File: config.mk
export PLATFORM = ihp-sg13g2
export DESIGN_NAME = apb_irq_aggregator
export DESIGN_NICKNAME = d
export VERILOG_FILES = /design/src/rtl/apb_irq_aggregator_pkg.sv /design/src/rtl/irq_sync_edge.sv /design/src/rtl/apb_irq_aggregator.sv
export SDC_FILE = /design/constraint.sdc
export NUM_CORES = 1
export LEC_CHECK = 0
export BUFFER_PORTS_ARGS = -buffer_cell sg13g2_buf_2
export CAP_MARGIN = 20
export CORE_ASPECT_RATIO = 1.4
export CORE_MARGIN = 20
export CORE_UTILIZATION = 55
export DETAILED_ROUTE_END_ITERATION = 8
export PLACE_DENSITY = 0.95
export SYNTH_ARGS = -nofsm -noshare
export SYNTH_HDL_FRONTEND = slang
export SYNTH_SLANG_ARGS = --single-unit
export TNS_END_PERCENT = 100
File: constraint.sdc
create_clock -name PCLK -period 2 [get_ports PCLK]
set_clock_uncertainty 0.2 [all_clocks]
set_input_delay 0.1 -clock PCLK [delete_from_list [all_inputs] [get_ports PCLK]]
set_output_delay 0.1 -clock PCLK [all_outputs]
set_load 0.01 [all_outputs]
File: src/rtl/apb_irq_aggregator_pkg.sv
// Shared constants and helpers for the APB interrupt aggregator: register
// offsets, CLAIM layout and the lowest-index priority encoder.
`timescale 1ns/1ps
package apb_irq_aggregator_pkg;

    localparam int MAX_IRQ       = 32;
    localparam int CLAIM_VLD_BIT = 31;

    localparam logic [2:0] REG_RAW     = 3'd0;
    localparam logic [2:0] REG_ENABLE  = 3'd1;
    localparam logic [2:0] REG_PENDING = 3'd2;
    localparam logic [2:0] REG_CLEAR   = 3'd3;
    localparam logic [2:0] REG_MODE    = 3'd4;
    localparam logic [2:0] REG_CLAIM   = 3'd5;

    // Scans from the top so the last hit is the lowest set index; 0 when empty.
    function automatic logic [4:0] lowest_index(input logic [MAX_IRQ-1:0] vec);
        logic [4:0] idx;
        idx = '0;
        for (int i = MAX_IRQ - 1; i >= 0; i--) begin
            if (vec[i]) idx = 5'(i);
        end
        return idx;
    endfunction

endpackage

File: src/rtl/irq_sync_edge.sv
// Per-source synchroniser and rising-edge detector. SYNC_STAGES=0 passes the
// input straight through for sources already in the PCLK domain.
`timescale 1ns/1ps
module irq_sync_edge #(
    parameter int SYNC_STAGES = 2
) (
    input  logic PCLK,
    input  logic PRESETn,
    input  logic irq_raw,
    output logic irq_s,
    output logic rise
);

    logic prev;

    generate
        if (SYNC_STAGES == 0) begin : g_bypass
            assign irq_s = irq_raw;
        end else begin : g_sync
            logic [SYNC_STAGES-1:0] sync_q;

            always_ff @(posedge PCLK or negedge PRESETn) begin
                if (!PRESETn) begin
                    sync_q <= '0;
                end else begin
                    sync_q[0] <= irq_raw;
                    for (int i = 1; i < SYNC_STAGES; i++) begin
                        sync_q[i] <= sync_q[i-1];
                    end
                end
            end

            assign irq_s = sync_q[SYNC_STAGES-1];
        end
    endgenerate

    // History is tracked in every mode so a level->edge switch sees no false rise.
    always_ff @(posedge PCLK or negedge PRESETn) begin
        if (!PRESETn) prev <= 1'b0;
        else          prev <= irq_s;
    end

    assign rise = irq_s & ~prev;

endmodule

File: src/rtl/apb_irq_aggregator.sv
// APB3 interrupt aggregator: synchronises NUM_IRQ sources, latches them per
// level/edge mode, masks with ENABLE and drives one registered interrupt.
`timescale 1ns/1ps
module apb_irq_aggregator
    import apb_irq_aggregator_pkg::*;
#(
    parameter int NUM_IRQ         = 8,
    parameter int SYNC_STAGES     = 2,
    parameter bit IRQ_ACTIVE_HIGH = 1'b1
) (
    input  logic                PCLK,
    input  logic                PRESETn,
    input  logic                PSEL,
    input  logic                PENABLE,
    input  logic                PWRITE,
    input  logic [2:0]          PADDR,
    input  logic [31:0]         PWDATA,
    output logic [31:0]         PRDATA,
    output logic                PREADY,
    output logic                PSLVERR,
    input  logic [NUM_IRQ-1:0]  irq_src,
    output logic                irq_o
);

    logic [NUM_IRQ-1:0] irq_s;
    logic [NUM_IRQ-1:0] rise;
    logic [NUM_IRQ-1:0] enable_q;
    logic [NUM_IRQ-1:0] mode_q;
    logic [NUM_IRQ-1:0] pend_q;
    logic [NUM_IRQ-1:0] pend_d;
    logic [NUM_IRQ-1:0] clr;
    logic [NUM_IRQ-1:0] masked;
    logic               wr_en;
    logic               unused_pwdata;

    function automatic logic [MAX_IRQ-1:0] zext(input logic [NUM_IRQ-1:0] v);
        logic [MAX_IRQ-1:0] r;
        r = '0;
        r[NUM_IRQ-1:0] = v;
        return r;
    endfunction

    assign PREADY        = 1'b1;
    assign PSLVERR       = 1'b0;
    assign wr_en         = PSEL & PENABLE & PWRITE;
    assign unused_pwdata = ^PWDATA;

    genvar g;
    generate
        for (g = 0; g < NUM_IRQ; g++) begin : g_src
            irq_sync_edge #(.SYNC_STAGES(SYNC_STAGES)) u_sync (
                .PCLK    (PCLK),
                .PRESETn (PRESETn),
                .irq_raw (irq_src[g]),
                .irq_s   (irq_s[g]),
                .rise    (rise[g])
            );
        end
    endgenerate

    // Pending update: set beats clear in edge mode; level mode simply follows the input.
    assign clr    = (wr_en && PADDR == REG_CLEAR) ? PWDATA[NUM_IRQ-1:0] : '0;
    assign pend_d = (mode_q & (rise | (pend_q & ~clr))) | (~mode_q & irq_s);
    assign masked = pend_q & enable_q;

    always_ff @(posedge PCLK or negedge PRESETn) begin
        if (!PRESETn) begin
            enable_q <= '0;
            mode_q   <= '0;
            pend_q   <= '0;
            irq_o    <= !IRQ_ACTIVE_HIGH;
        end else begin
            pend_q <= pend_d;
            irq_o  <= IRQ_ACTIVE_HIGH ? (|masked) : !(|masked);
            if (wr_en) begin
                case (PADDR)
                    REG_ENABLE: enable_q <= PWDATA[NUM_IRQ-1:0];
                    REG_MODE:   mode_q   <= PWDATA[NUM_IRQ-1:0];
                    default:    ;
                endcase
            end
        end
    end

    // Read path is combinational from PADDR; CLEAR and reserved offsets read 0.
    always_comb begin
        PRDATA = '0;
        if (PSEL && !PWRITE) begin
            case (PADDR)
                REG_RAW:     PRDATA = zext(irq_s);
                REG_ENABLE:  PRDATA = zext(enable_q);
                REG_PENDING: PRDATA = zext(masked);
                REG_MODE:    PRDATA = zext(mode_q);
                REG_CLAIM: begin
                    PRDATA[CLAIM_VLD_BIT] = |masked;
                    PRDATA[4:0]           = lowest_index(zext(masked));
                end
                default:     PRDATA = '0;
            endcase
        end
    end

endmodule

**After elaboration in Yosys (flattened, before gate mapping)**

Index checks and enable logic that the tools add are counted.

- Output and inout port bits: 35
- Input port bits: 48
- Word-level logic and storage cells: 71
- Register bits: 49

- Muxes and demuxes: 13
- Bitwise gates (word level): 26
- Equality and inequality tests: 5
- Reduce and logical (&&, ||, !) cells: 7

Operators by type and width:

| kind | number |
|---|---|
| 5-bit two-way mux | 7 |
| 8-bit AND | 4 |
| 32-bit two-way mux | 1 |
| 5-bit case mux with 5 select lines | 1 |
| 8-bit inverter | 2 |
| 8-bit OR | 2 |
| 3-bit case mux with 4 select lines | 1 |
| 1-bit AND | 10 |
| 8-bit two-way mux | 1 |
| 1-bit inverter | 8 |
| 8-bit OR reduction | 1 |
| 3-bit by 2-bit == test with 1-bit output (second input constant) | 2 |
| 3-bit == test (second input constant) | 2 |
| 2-bit AND reduction | 2 |
| 3-bit by 1-bit == test with 1-bit output (second input constant) | 1 |
| 3-bit logical NOT | 1 |
| 3-bit two-way mux | 1 |
| 1-bit logical AND | 2 |
| 1-bit logical NOT | 1 |
| 1-bit two-way mux | 1 |

**Longest topological paths before layout**

Gate-level depths: netlist (run 1).

- Depth in word-level cells: 11
- Depth in mapped cells: 5
- Gate-level depth less buffers: 5

**Hierarchy**

Synthesis (run 1) repeated with hierarchy kept, for this count alone.

- Cells, all modules: 217
- Area, all modules: 4187.1 sq um

By module, submodules not included:

| module | times used | area an instance (sq um) | seq. area each (sq um) | cells each |
|---|---|---|---|---|
| apb_irq_aggregator | 1 | 2909.8 | 1224.7 | 185 |
| irq_sync_edge | 8 | 159.7 | 147.0 | 4 |

**Least setup slack after synthesis (run 1)**

No wires, ideal clock.

- Path kind: input port to flip-flop
- From: in PADDR[0]
- To: reg enable_q[2]
- Required time: 1.678 ns
- Setup time: 0.122 ns
- Stages: 5
- Slack: 0.961 ns
- Path buffers: 1
- Arrival: 0.717 ns
- Cells stage by stage: nor2b_2 > nor2b_2 > and2_2 > buf_8 > mux2_1

- Cells in the longest elaborated chain, start to end: 2

Ends and longest elaborated chain:

| element | line | RTL |
|---|---|---|
| start, declared | apb_irq_aggregator.sv:16 | `input logic [2:0] PADDR,` |
| 3-bit by 1-bit == test with 1-bit output | apb_irq_aggregator.sv:76 | `case (PADDR)` |
| 2-bit AND reduction (no line) | - |  |
| end signal, assigned | apb_irq_aggregator.sv:77 | `REG_ENABLE: enable_q <= PWDATA[NUM_IRQ-1:0];` |
| end, declared | apb_irq_aggregator.sv:27 | `logic [NUM_IRQ-1:0] enable_q;` |

Every way passes these cells.
A chain may end at the register's enable or synchronous reset.

**Worst setup path in the final report (run 1)**

- From: reg enable_q[2]
- To: out PRDATA[2]

- Cells in the longest elaborated chain, start to end: 6

Ends and longest elaborated chain:

| element | line | RTL |
|---|---|---|
| 8-bit AND | apb_irq_aggregator.sv:64 | `assign masked = pend_q & enable_q;` |
| 5-bit two-way mux (3 in series) | apb_irq_aggregator_pkg.sv:21 | `if (vec[i]) idx = 5'(i);` |
| 5-bit case mux with 5 select lines * | apb_irq_aggregator.sv:89 | `case (PADDR)` |
| 32-bit two-way mux * | apb_irq_aggregator.sv:88 | `if (PSEL && !PWRITE) begin` |
| end, declared | apb_irq_aggregator.sv:18 | `output logic [31:0] PRDATA,` |

Every way passes the cells marked *; elsewhere a longest branch is shown, timed or not.

==> results of run 1 <==
[power by group]
part           switching [mW]  internal, mW
Sequential             0.0654          1.45
Combinational           0.108         0.134
Clock                   0.214         0.176
Total                   0.387          1.76
[cells by family (layout without fill, tap and decap cells)]
family / count (synthesis) / after routing
buffers and inverters: 34 / 87
AO/OA/AOI/OAI: 45 / 45
AND/OR/NAND/NOR: 58 / 58
other: 2 / 25
flip-flops: 49 / 49
multiplexers: 22 / 22
[routing by layer]
metal	vias up	share of wire
Metal3	54	0.42
Metal1	866	-
Metal5	-	0.0014
Metal4	2	0.052
Metal2	734	0.52
[metrics by stage]
| step | cell area (um2) | utilization | power (mW) |
|---|---|---|---|
| floorplan | 4220 | - | 1.66 |
| global placement | 4390 | 0.620 | 1.73 |
| detailed placement | 4390 | 0.620 | 1.74 |
| CTS | 4880 | 0.690 | 2.15 |
| global route | 4880 | 0.690 | 2.22 |
| finish | 4880 | 0.690 | 2.15 |
[worst min path at each step]
stage	from	end	slack, ns	cells past startpoint
5_1_grt	g_src[0].u_sync.g_sync.sync_q[0]$_DFF_PN0_	g_src[0].u_sync.g_sync.sync_q[1]$_DFF_PN0_	0.003	0
3_5_place_dp	g_src[3].u_sync.g_sync.sync_q[0]$_DFF_PN0_	g_src[3].u_sync.g_sync.sync_q[1]$_DFF_PN0_	-0.02	0
3_3_place_gp	g_src[1].u_sync.g_sync.sync_q[0]$_DFF_PN0_	g_src[1].u_sync.g_sync.sync_q[1]$_DFF_PN0_	-0.02	0
6_report	g_src[6].u_sync.g_sync.sync_q[0]$_DFF_PN0_	g_src[6].u_sync.g_sync.sync_q[1]$_DFF_PN0_	-0.002	0
2_1_floorplan	irq_src[0]	g_src[0].u_sync.g_sync.sync_q[0]$_DFF_PN0_	-0.07	0
4_1_cts	g_src[0].u_sync.g_sync.sync_q[0]$_DFF_PN0_	g_src[0].u_sync.g_sync.sync_q[1]$_DFF_PN0_	0.0009	0
[critical path, stage by stage, from the launching register on]
cell	delay, ns
dfrbpq_1	0.24
a22oi_1	0.16
nand4_1	0.14
o21ai_1	0.11
nor2_1	0.05
nor2_1	0.06
buf_2	0.09
[flip-flops by register name, summed over array words and instances (netlist names)]
signal	count
g_src.u_sync.prev	8
pend_q	8
irq_o	1
mode_q	8
enable_q	8
g_src.u_sync.g_sync.sync_q	16
[cell type report]
cell class	count	area, um2	area share
clock buffers	9	131	0.0268
clock inverters	7	38.1	0.00781
inverters	4	21.8	0.00446
multi-input cells	125	1380	0.283
flip-flops and latches	49	2400	0.492
tie cells	25	181	0.0372
repair buffers	67	728	0.149
[layout by cell type (no fill, tap or decap)]
| cell type | count |
|---|---|
| nor2_2 | 1 |
| buf_4 | 9 |
| buf_2 | 33 |
| nor3_2 | 1 |
| a221oi_1 | 1 |
| a21o_1 | 15 |
| dfrbpq_1 | 49 |
| o21ai_1 | 5 |
| buf_1 | 14 |
| mux2_1 | 22 |
| nor2b_1 | 6 |
| a21oi_1 | 11 |
| nand4_1 | 1 |
| and2_1 | 4 |
| nor2_1 | 9 |
| nand2_1 | 22 |
| tielo | 24 |
| tiehi | 1 |
| and2_2 | 1 |
| a22oi_1 | 13 |
| inv_1 | 11 |
| nand2b_1 | 2 |
| dlygate4sd3_1 | 20 |
| nand3_1 | 9 |
| nor2b_2 | 2 |
==> out/qor.csv, run 1 <==
metric;value;unit
boundaryPins;83;
crit_path_end;PRDATA[2];
synth_area;0.00405;mm2
min_path_type;reg2reg;
metal2_usage;0.176;
ys_seq_elements;49;
grt_pass1_vias;1707;
synthTopCellsByArea;dfrbpq_1, mux2_1, buf_1, a21o_1, nand2_1;
drc_errors;0;
wl;7180;um
cts_resized;0;
cts_made_buffers;9;
floorplan.initialDensity;0.573;
std_cell_rows;26;
synth_ff_type;dfrbpq_1;
holdWs;-0.00202;ns
rsz0062_at_grt;no;
routabilityCongestion;0.552;
synth_comb_area_leader;compound AO/OA/AOI/OAI gates;
worstRegToRegCells;3;
grt.busiest_layer;Metal2;
htree_levels;3;
placedCellCount;250;
die-area;0.0159;mm2
vias;1656;
ir_drop;3430;uV
use_metal4;0.00368;
post-cts-setup-buffers;0;
use_metal3;0.0948;
synth_warnings;1;
status;finished, violations left;
worstMarginPinSlew;0.330;ns
yosysTopAreaCell;dfrbpq_1;
synth_xor_area_frac;0;
tritoncts;done;
metal2Wirelength;3750;um
r2r_start;enable_q[6]$_DFFE_PN0P_;
period_minus_slack;1.39;ns
drtAntennaViolNets;0;
regToRegSetupSlack;1.12;ns
vias_per_cell;5.79;
drv_fanout;0;
avgSynthCellArea;19.3;um2
netlist-cell-type-count;24;
arrival;1.09;ns
netlist.area_leader.share;0.592;
die_w;113;um
area.growth.synth_to_final;20.4;%
io_buffers;33;
synth_compound_area_frac;0.121;
gr-total-overflow;0;
setup_viol;0;
place_ws;0.704;ns
diodes;0;
core;0.00708;mm2
grt_start_max_net_pins;9;
start_kind;flip-flop;
endpoint_kind;primary output;
num_tap_cells;0;
powerDensity;440;mW/mm2
r2r-end;irq_o$_DFF_PN0_;
cts_sinks;49;
fin_ws;0.609;ns
fmax;0.719;GHz
crit_fanout;6;
fp.dieH;142;um
stdcell_count;286;
first_pass_iters;4;
slew_headroom;0.868;
ys_seq_area_frac;0.592;
hold_viol_final;3;
grt_pass1_wl;11100;um
drtIter0Drc;78;
metal4WireLength;376;um
fin_nets;329;
post_drt_wl_per_cell;25.1;um
crit_start;enable_q[2]$_DFFE_PN0P_;
finalCritPeriodShare;0.696;
synthTopCellsByCount;dfrbpq_1, buf_1, mux2_1, nand2_1, a21o_1;
hpwl;5370;um
antenna_found_initial;0;
n_fill_cell;316;
crit_type;reg2out;
ctsHoldBuffers;20;
violations;hold timing;
maxSlewViolCount;0;
ctsRootBufferMaster;buf_4;
cts_max_path_buffers;2;
cp.required;1.70;ns
wl_metal3;3040;um
leakage;172;nW
tns;0;ns
synthSimpleGateAreaFrac;0.121;
layout-drive-gt1-share;0.164;
grt_use_total;0.0659;
maxCapViolations;0;
yosysMostFrequentCell;dfrbpq_1;
syn_inst;210;
clk_latency;0.23;ns
synth_mux_area_frac;0.0985;
path_clk_slew;0.05;ns
Note: power is estimated with default switching activity, not from simulation.
==> run 2, diff against run 1 <==
Settings changed: CORE_UTILIZATION 55 to 46, PLACE_DENSITY 0.95 to 0.87.
Clock period 2 ns to 1.2 ns, I/O delays scaled along.
==> out/qor.csv, run 2 (same netlist as run 1, synthesis figures left out) <==
metric;value;unit;change
seqPwrFrac;0.691;;-0.014
ir_drop;6670;uV;+95%
crit_type;reg2out;;
boundaryPins;83;;unchanged
io_buffers;33;;unchanged
cp_common_cell;nor2_1;;
slew_headroom;0.909;;+0.0411
crit_buf_inv;1;;unchanged
grt_start_max_net_pins;9;;unchanged
final_common_cell;buf_2;;
rsz0062_at_grt;yes;;
cts_max_path_buffers;2;;unchanged
first_pass_iters;4;;unchanged
cp.required;0.94;ns;-0.76 ns
finalCritPeriodShare;1.06;;
clock_power_share;0.176;;-0.006
fin_nets;355;;+7.9%
crit_fanout;4;;-2
vias_per_cell;5.65;;-2.5%
cp_cell_sequence;a22oi_1 > nand4_1 > o21ai_1 > nor2_1 > nor2_1 > buf_2;;
worstHoldEndpoint;g_src[5].u_sync.g_sync.sync_q[1]$_DFF_PN0_;;
holdPathStages;0;;unchanged
largest_register;g_src.u_sync.g_sync.sync_q;;
arrival;1.01;ns;-0.08 ns
maxSlewViolCount;0;;unchanged
post_drt_wl_per_cell;25.2;um;+0.47%
hpwl;5700;um;+6.1%
clk_latency;0.23;ns;about the same
placed_area;0.00446;mm2;+1.7%
endpoint_kind;primary output;;
setup_viol;3;;+3
worstMarginPinSlew;0.227;ns;-0.103 ns
antenna_found_initial;0;;unchanged
core;0.00833;mm2;+18%
cts_made_buffers;9;;unchanged
grt_pass1_vias;1819;;+6.6%
p_int;3.00;mW;+71%
switching_share;0.184;;+0.00302
path_clk_slew;0.05;ns;about the same
r2r-end;irq_o$_DFF_PN0_;;
vias;1762;;+6.4%
start_kind;flip-flop;;
netSwitchingPower;675;uW;+74%
maxCapViolations;0;;unchanged
fin_util;0.617;;-0.0732
drv_fanout;0;;unchanged
fmax;0.787;GHz;
drc_errors;0;;unchanged
htree_levels;3;;unchanged
std_cell_rows;28;;+7.7%
holdWs;-0.00221;ns;-0.000187 ns
grt_use_total;0.0623;;-0.00361
status;finished, violations left;;
cp_slowest_cell;dfrbpq_2;;
violations;hold timing, setup timing;;
drtAntennaViolNets;0;;unchanged
fin_area;0.00514;mm2;+5.2%
diodes;0;;unchanged
wl;7860;um;+9.6%
final_cell_mix;buf_2, buf_1, dfrbpq_1, tielo;;
hold_start;g_src[5].u_sync.g_sync.sync_q[0]$_DFF_PN0_;;
hold_viol_final;2;;-1
worstRegToRegCells;4;;+1
ctsRootBufferMaster;buf_4;;
pwr-share-comb;0.133;;+0.020
floorplan.initialDensity;0.486;;-0.0863
tritoncts;done;;
fin_ws;-0.0701;ns;-0.679 ns
leakage;235;nW;+37%
crit_family;simple AND/OR/NAND/NOR gates;;
critPathMaxStageDelay;0.21;ns;-0.03 ns
fp.dieH;151;um;+6.7%
num_tap_cells;0;;unchanged
finalPower;3.67;mW;+71%
drtIter0Drc;75;;-3.8%
die_w;119;um;+6.0%
r2r_start;enable_q[7]$_DFFE_PN0P_;;
gr-total-overflow;0;;unchanged
cts_sinks;49;;unchanged
min_path_type;reg2reg;;
area.growth.synth_to_final;26.7;%;
regToRegSetupSlack;0.25;ns;-0.87 ns
layout-drive-gt1-share;0.221;;+0.0568
die-area;0.0180;mm2;+13%
period_minus_slack;1.27;ns;
grt_pass1_wl;12100;um;+9.2%
powerDensity;715;mW/mm2;+63%
largest_reg_flops;16;;unchanged
routabilityCongestion;0.525;;-4.9%
## run 2: worst max-delay path by stage
| stage | slack (ns) | cells after the start | endpoint | startpoint |
|---|---|---|---|---|
| after global routing | -0.15 | 6 | PRDATA[2] | pend_q[1]$_DFF_PN0_ |
| after floorplan | 0.20 | 5 | enable_q[2]$_DFFE_PN0P_ | PADDR[0] |
| after CTS | -0.07 | 6 | PRDATA[2] | pend_q[2]$_DFF_PN0_ |
| after global placement | 0.10 | 7 | pend_q[5]$_DFF_PN0_ | PADDR[0] |
| final | -0.07 | 6 | PRDATA[2] | pend_q[1]$_DFF_PN0_ |
| after detailed placement | 0.09 | 5 | enable_q[3]$_DFFE_PN0P_ | PADDR[0] |
## run 2: layout make-up
class / count / area [um2]
Clock buffer: 9 / 131
Multi-Input combinational cell: 125 / 1390
Clock inverter: 7 / 38.1
Inverter: 4 / 21.8
Tie cell: 25 / 181
Sequential cell: 49 / 2430
Timing Repair Buffer: 93 / 949
Fill cell: 412 / 3200
## run 2: layer usage
| layer | share of wire | global-route usage | vias to the layer above | routed length [um] |
|---|---|---|---|---|
| Metal4 | 0.024 | 0 | 0 | 188 |
| Metal5 | 0 | 0 | - | 0 |
| Metal1 | - | - | 915 | - |
| Metal3 | 0.41 | 0.0905 | 36 | 3260 |
| Metal2 | 0.56 | 0.170 | 811 | 4410 |
## run 2: stage by stage
step / hold slack (ns) / setup WS, ns / std cells / TNS [ns]
6_report: -0.00221 / -0.0701 / 312 / -0.120
5_1_grt: 0.00436 / -0.145 / 312 / -0.453
4_1_cts: 0.000807 / -0.0692 / 307 / -0.109
3_5_place_dp: -0.0490 / 0.0851 / 259 / 0
3_3_place_gp: -0.0493 / 0.100 / 259 / 0
2_1_floorplan: -0.108 / 0.201 / 233 / 0
## run 2: power groups by stage
stage	sequential, mW	clock [mW]	combinational (mW)
3_5_place_dp	2.55	0	0.371
6_report	2.54	0.647	0.489
5_1_grt	2.55	0.719	0.531
3_3_place_gp	2.54	0	0.358
4_1_cts	2.53	0.666	0.454
2_1_floorplan	2.51	0	0.261
## run 2: timing repair
| action | in CTS | in global routing |
|---|---|---|
| endpoints found under the setup margin | 4 | 6 |
| hold buffers | 21 | 0 |
| pin swaps | 14 | 9 |
| hold endpoints to repair | 39 | 0 |
| setup buffers | 11 | 5 |
| gates resized for setup | 16 | 3 |
## run 2: worst reg2reg max path, stage delays in order, from the launching register on
cell and delay, ns:
dfrbpq_2 0.20, a22oi_1 0.13, and2_1 0.14, nand3_1 0.09
buf_1 0.08
==> run 3, diff against run 2 <==
Settings changed: CORE_UTILIZATION 46 to 47, CTS_BUF_LIST from default to sg13g2_buf_2 sg13g2_buf_4 sg13g2_buf_8, PLACE_DENSITY 0.87 to 0.88, REMOVE_ABC_BUFFERS from default to 1.
==> out/qor.csv, run 3 (same netlist as run 1, synthesis figures left out) <==
metric;value;unit;change
period_minus_slack;1.29;ns;+0.0233 ns
stdcell_count;311;;-0.32%
diodes;0;;unchanged
finalPower;3.69;mW;+0.38%
crit_fanout;4;;unchanged
gr-total-overflow;0;;unchanged
place_ws;0.0932;ns;+0.00809 ns
endpoint_kind;primary output;;
antenna_found_initial;0;;unchanged
maxCapViolations;0;;unchanged
maxSlewViolCount;0;;unchanged
layout-drive-gt1-share;0.241;;+0.0200
htree_levels;3;;unchanged
path_clk_slew;0.05;ns;about the same
grt_pass1_vias;1823;;+0.22%
die-area;0.0178;mm2;-1.5%
final_cell_mix;buf_2, dfrbpq_1, buf_1, tielo;;
cp.required;0.94;ns;about the same
placedCellCount;257;;-0.77%
boundaryPins;83;;unchanged
largest_register;g_src.u_sync.g_sync.sync_q;;
powerDensity;717;mW/mm2;+0.17%
ir_drop;5540;uV;-17%
fmax;0.773;GHz;-1.8%
wl;7720;um;-1.9%
holdWs;-0.00457;ns;-0.00236 ns
area.growth.synth_to_final;27.0;%;
holdPathStages;0;;unchanged
grt_start_max_net_pins;9;;unchanged
std_cell_rows;28;;unchanged
grt_use_total;0.0631;;+0.000729
leakage;232;nW;-1.6%
vias_per_cell;5.34;;-5.4%
die_w;118;um;-0.71%
routabilityCongestion;0.553;;+5.2%
hold_viol_final;3;;+1
drtAntennaViolNets;0;;unchanged
min_path_type;reg2reg;;
violations;hold timing, setup timing;;
final_common_cell;buf_2;;
largest_reg_flops;16;;unchanged
hpwl;5460;um;-4.2%
worstMarginPinSlew;0.229;ns;+0.00233 ns
drtIter0Drc;119;;+59%
cts_sinks;49;;unchanged
drv_fanout;0;;unchanged
arrival;1.03;ns;+0.02 ns
crit_type;reg2out;;
ctsRootBufferMaster;buf_4;;
cts_max_path_buffers;2;;unchanged
clk_latency;0.24;ns;about the same
floorplan.initialDensity;0.489;;+0.00298
start_kind;flip-flop;;
grt_pass1_wl;12000;um;-1.2%
first_pass_iters;4;;unchanged
slew_headroom;0.909;;-0.000929
rsz0062_at_grt;yes;;
drc_errors;0;;unchanged
vias;1661;;-5.7%
fin_ws;-0.0935;ns;-0.0233 ns
finalCritPeriodShare;1.08;;+0.0195
setup_viol;5;;+2
fin_nets;354;;-0.28%
cts_made_buffers;9;;unchanged
tritoncts;done;;
num_tap_cells;0;;unchanged
status;finished, violations left;;
worstRegToRegCells;8;;+4
fp.dieH;150;um;-0.79%
post_drt_wl_per_cell;24.8;um;-1.6%
core;0.00828;mm2;-0.61%
io_buffers;33;;unchanged
## run 3: cell count changes in the layout (fill, tap and decap cells not counted)
cell | previous run | this run
buf_1 | 34 | 26
buf_4 | 9 | 11
a21oi_2 | 1 | 0
a21oi_1 | 10 | 11
buf_2 | 37 | 42
## run 3: worst paths after layout
path / start / endpoint / slack [ns]
worst max register to register: enable_q[1]$_DFFE_PN0P_ / irq_o$_DFF_PN0_ / -0.03
min in group asynchronous: PRESETn / g_src[6].u_sync.prev$_DFF_PN0_ / 0.20
worst min register to register: g_src[6].u_sync.g_sync.sync_q[0]$_DFF_PN0_ / g_src[6].u_sync.g_sync.sync_q[1]$_DFF_PN0_ / -0.005
worst max-delay path: enable_q[1]$_DFFE_PN0P_ / PRDATA[2] / -0.09
worst min-delay path: g_src[6].u_sync.g_sync.sync_q[0]$_DFF_PN0_ / g_src[6].u_sync.g_sync.sync_q[1]$_DFF_PN0_ / -0.005
max in group asynchronous: PRESETn / g_src[0].u_sync.prev$_DFF_PN0_ / 0.27
## run 3: layout make-up
type | count | area (um2)
inverter | 4 | 21.8
clock buffer | 9 | 131
tie | 25 | 181
clock inverter | 7 | 38.1
multi-input combinational | 125 | 1380
sequential | 49 | 2430
fill | 413 | 3130
timing repair buffer | 92 | 965
## run 3: repair_timing
item | CTS | global route
endpoints found under the hold margin | 45 | 0
resized for setup | 16 | 2
pin swaps | 12 | 9
hold buffers | 21 | 0
setup buffers | 16 | 3
setup endpoints to repair | 4 | 8
## run 3: through the flow
step | utilization | cell area (um2) | TNS [ns]
after floorplan | - | 3980 | 0
after global placement | 0.541 | 4480 | 0
after detailed placement | 0.541 | 4480 | 0
after CTS | 0.619 | 5130 | -0.168
after global routing | 0.622 | 5150 | -0.850
final | 0.622 | 5150 | -0.265
## run 3: critical path, cell delays in order, from the launching register on
cell	delay (ns)
dfrbpq_2	0.21
a22oi_1	0.13
nand4_1	0.14
o21ai_1	0.11
nor2_1	0.06
nor2_1	0.06
buf_2	0.10
## run 3: report_power, final
| part | switching, mW | internal (mW) | total [mW] |
|---|---|---|---|
| clock network | 0.361 | 0.294 | 0.655 |
| logic | 0.215 | 0.283 | 0.498 |
| registers | 0.101 | 2.43 | 2.54 |
| total | 0.678 | 3.01 | 3.69 |
## run 3: metal layers
metal	share of wire	wire length [um]	track usage
Metal2	0.56	4360	0.170
Metal3	0.42	3220	0.0917
Metal4	0.018	139	0.00165
Metal5	0	0	0
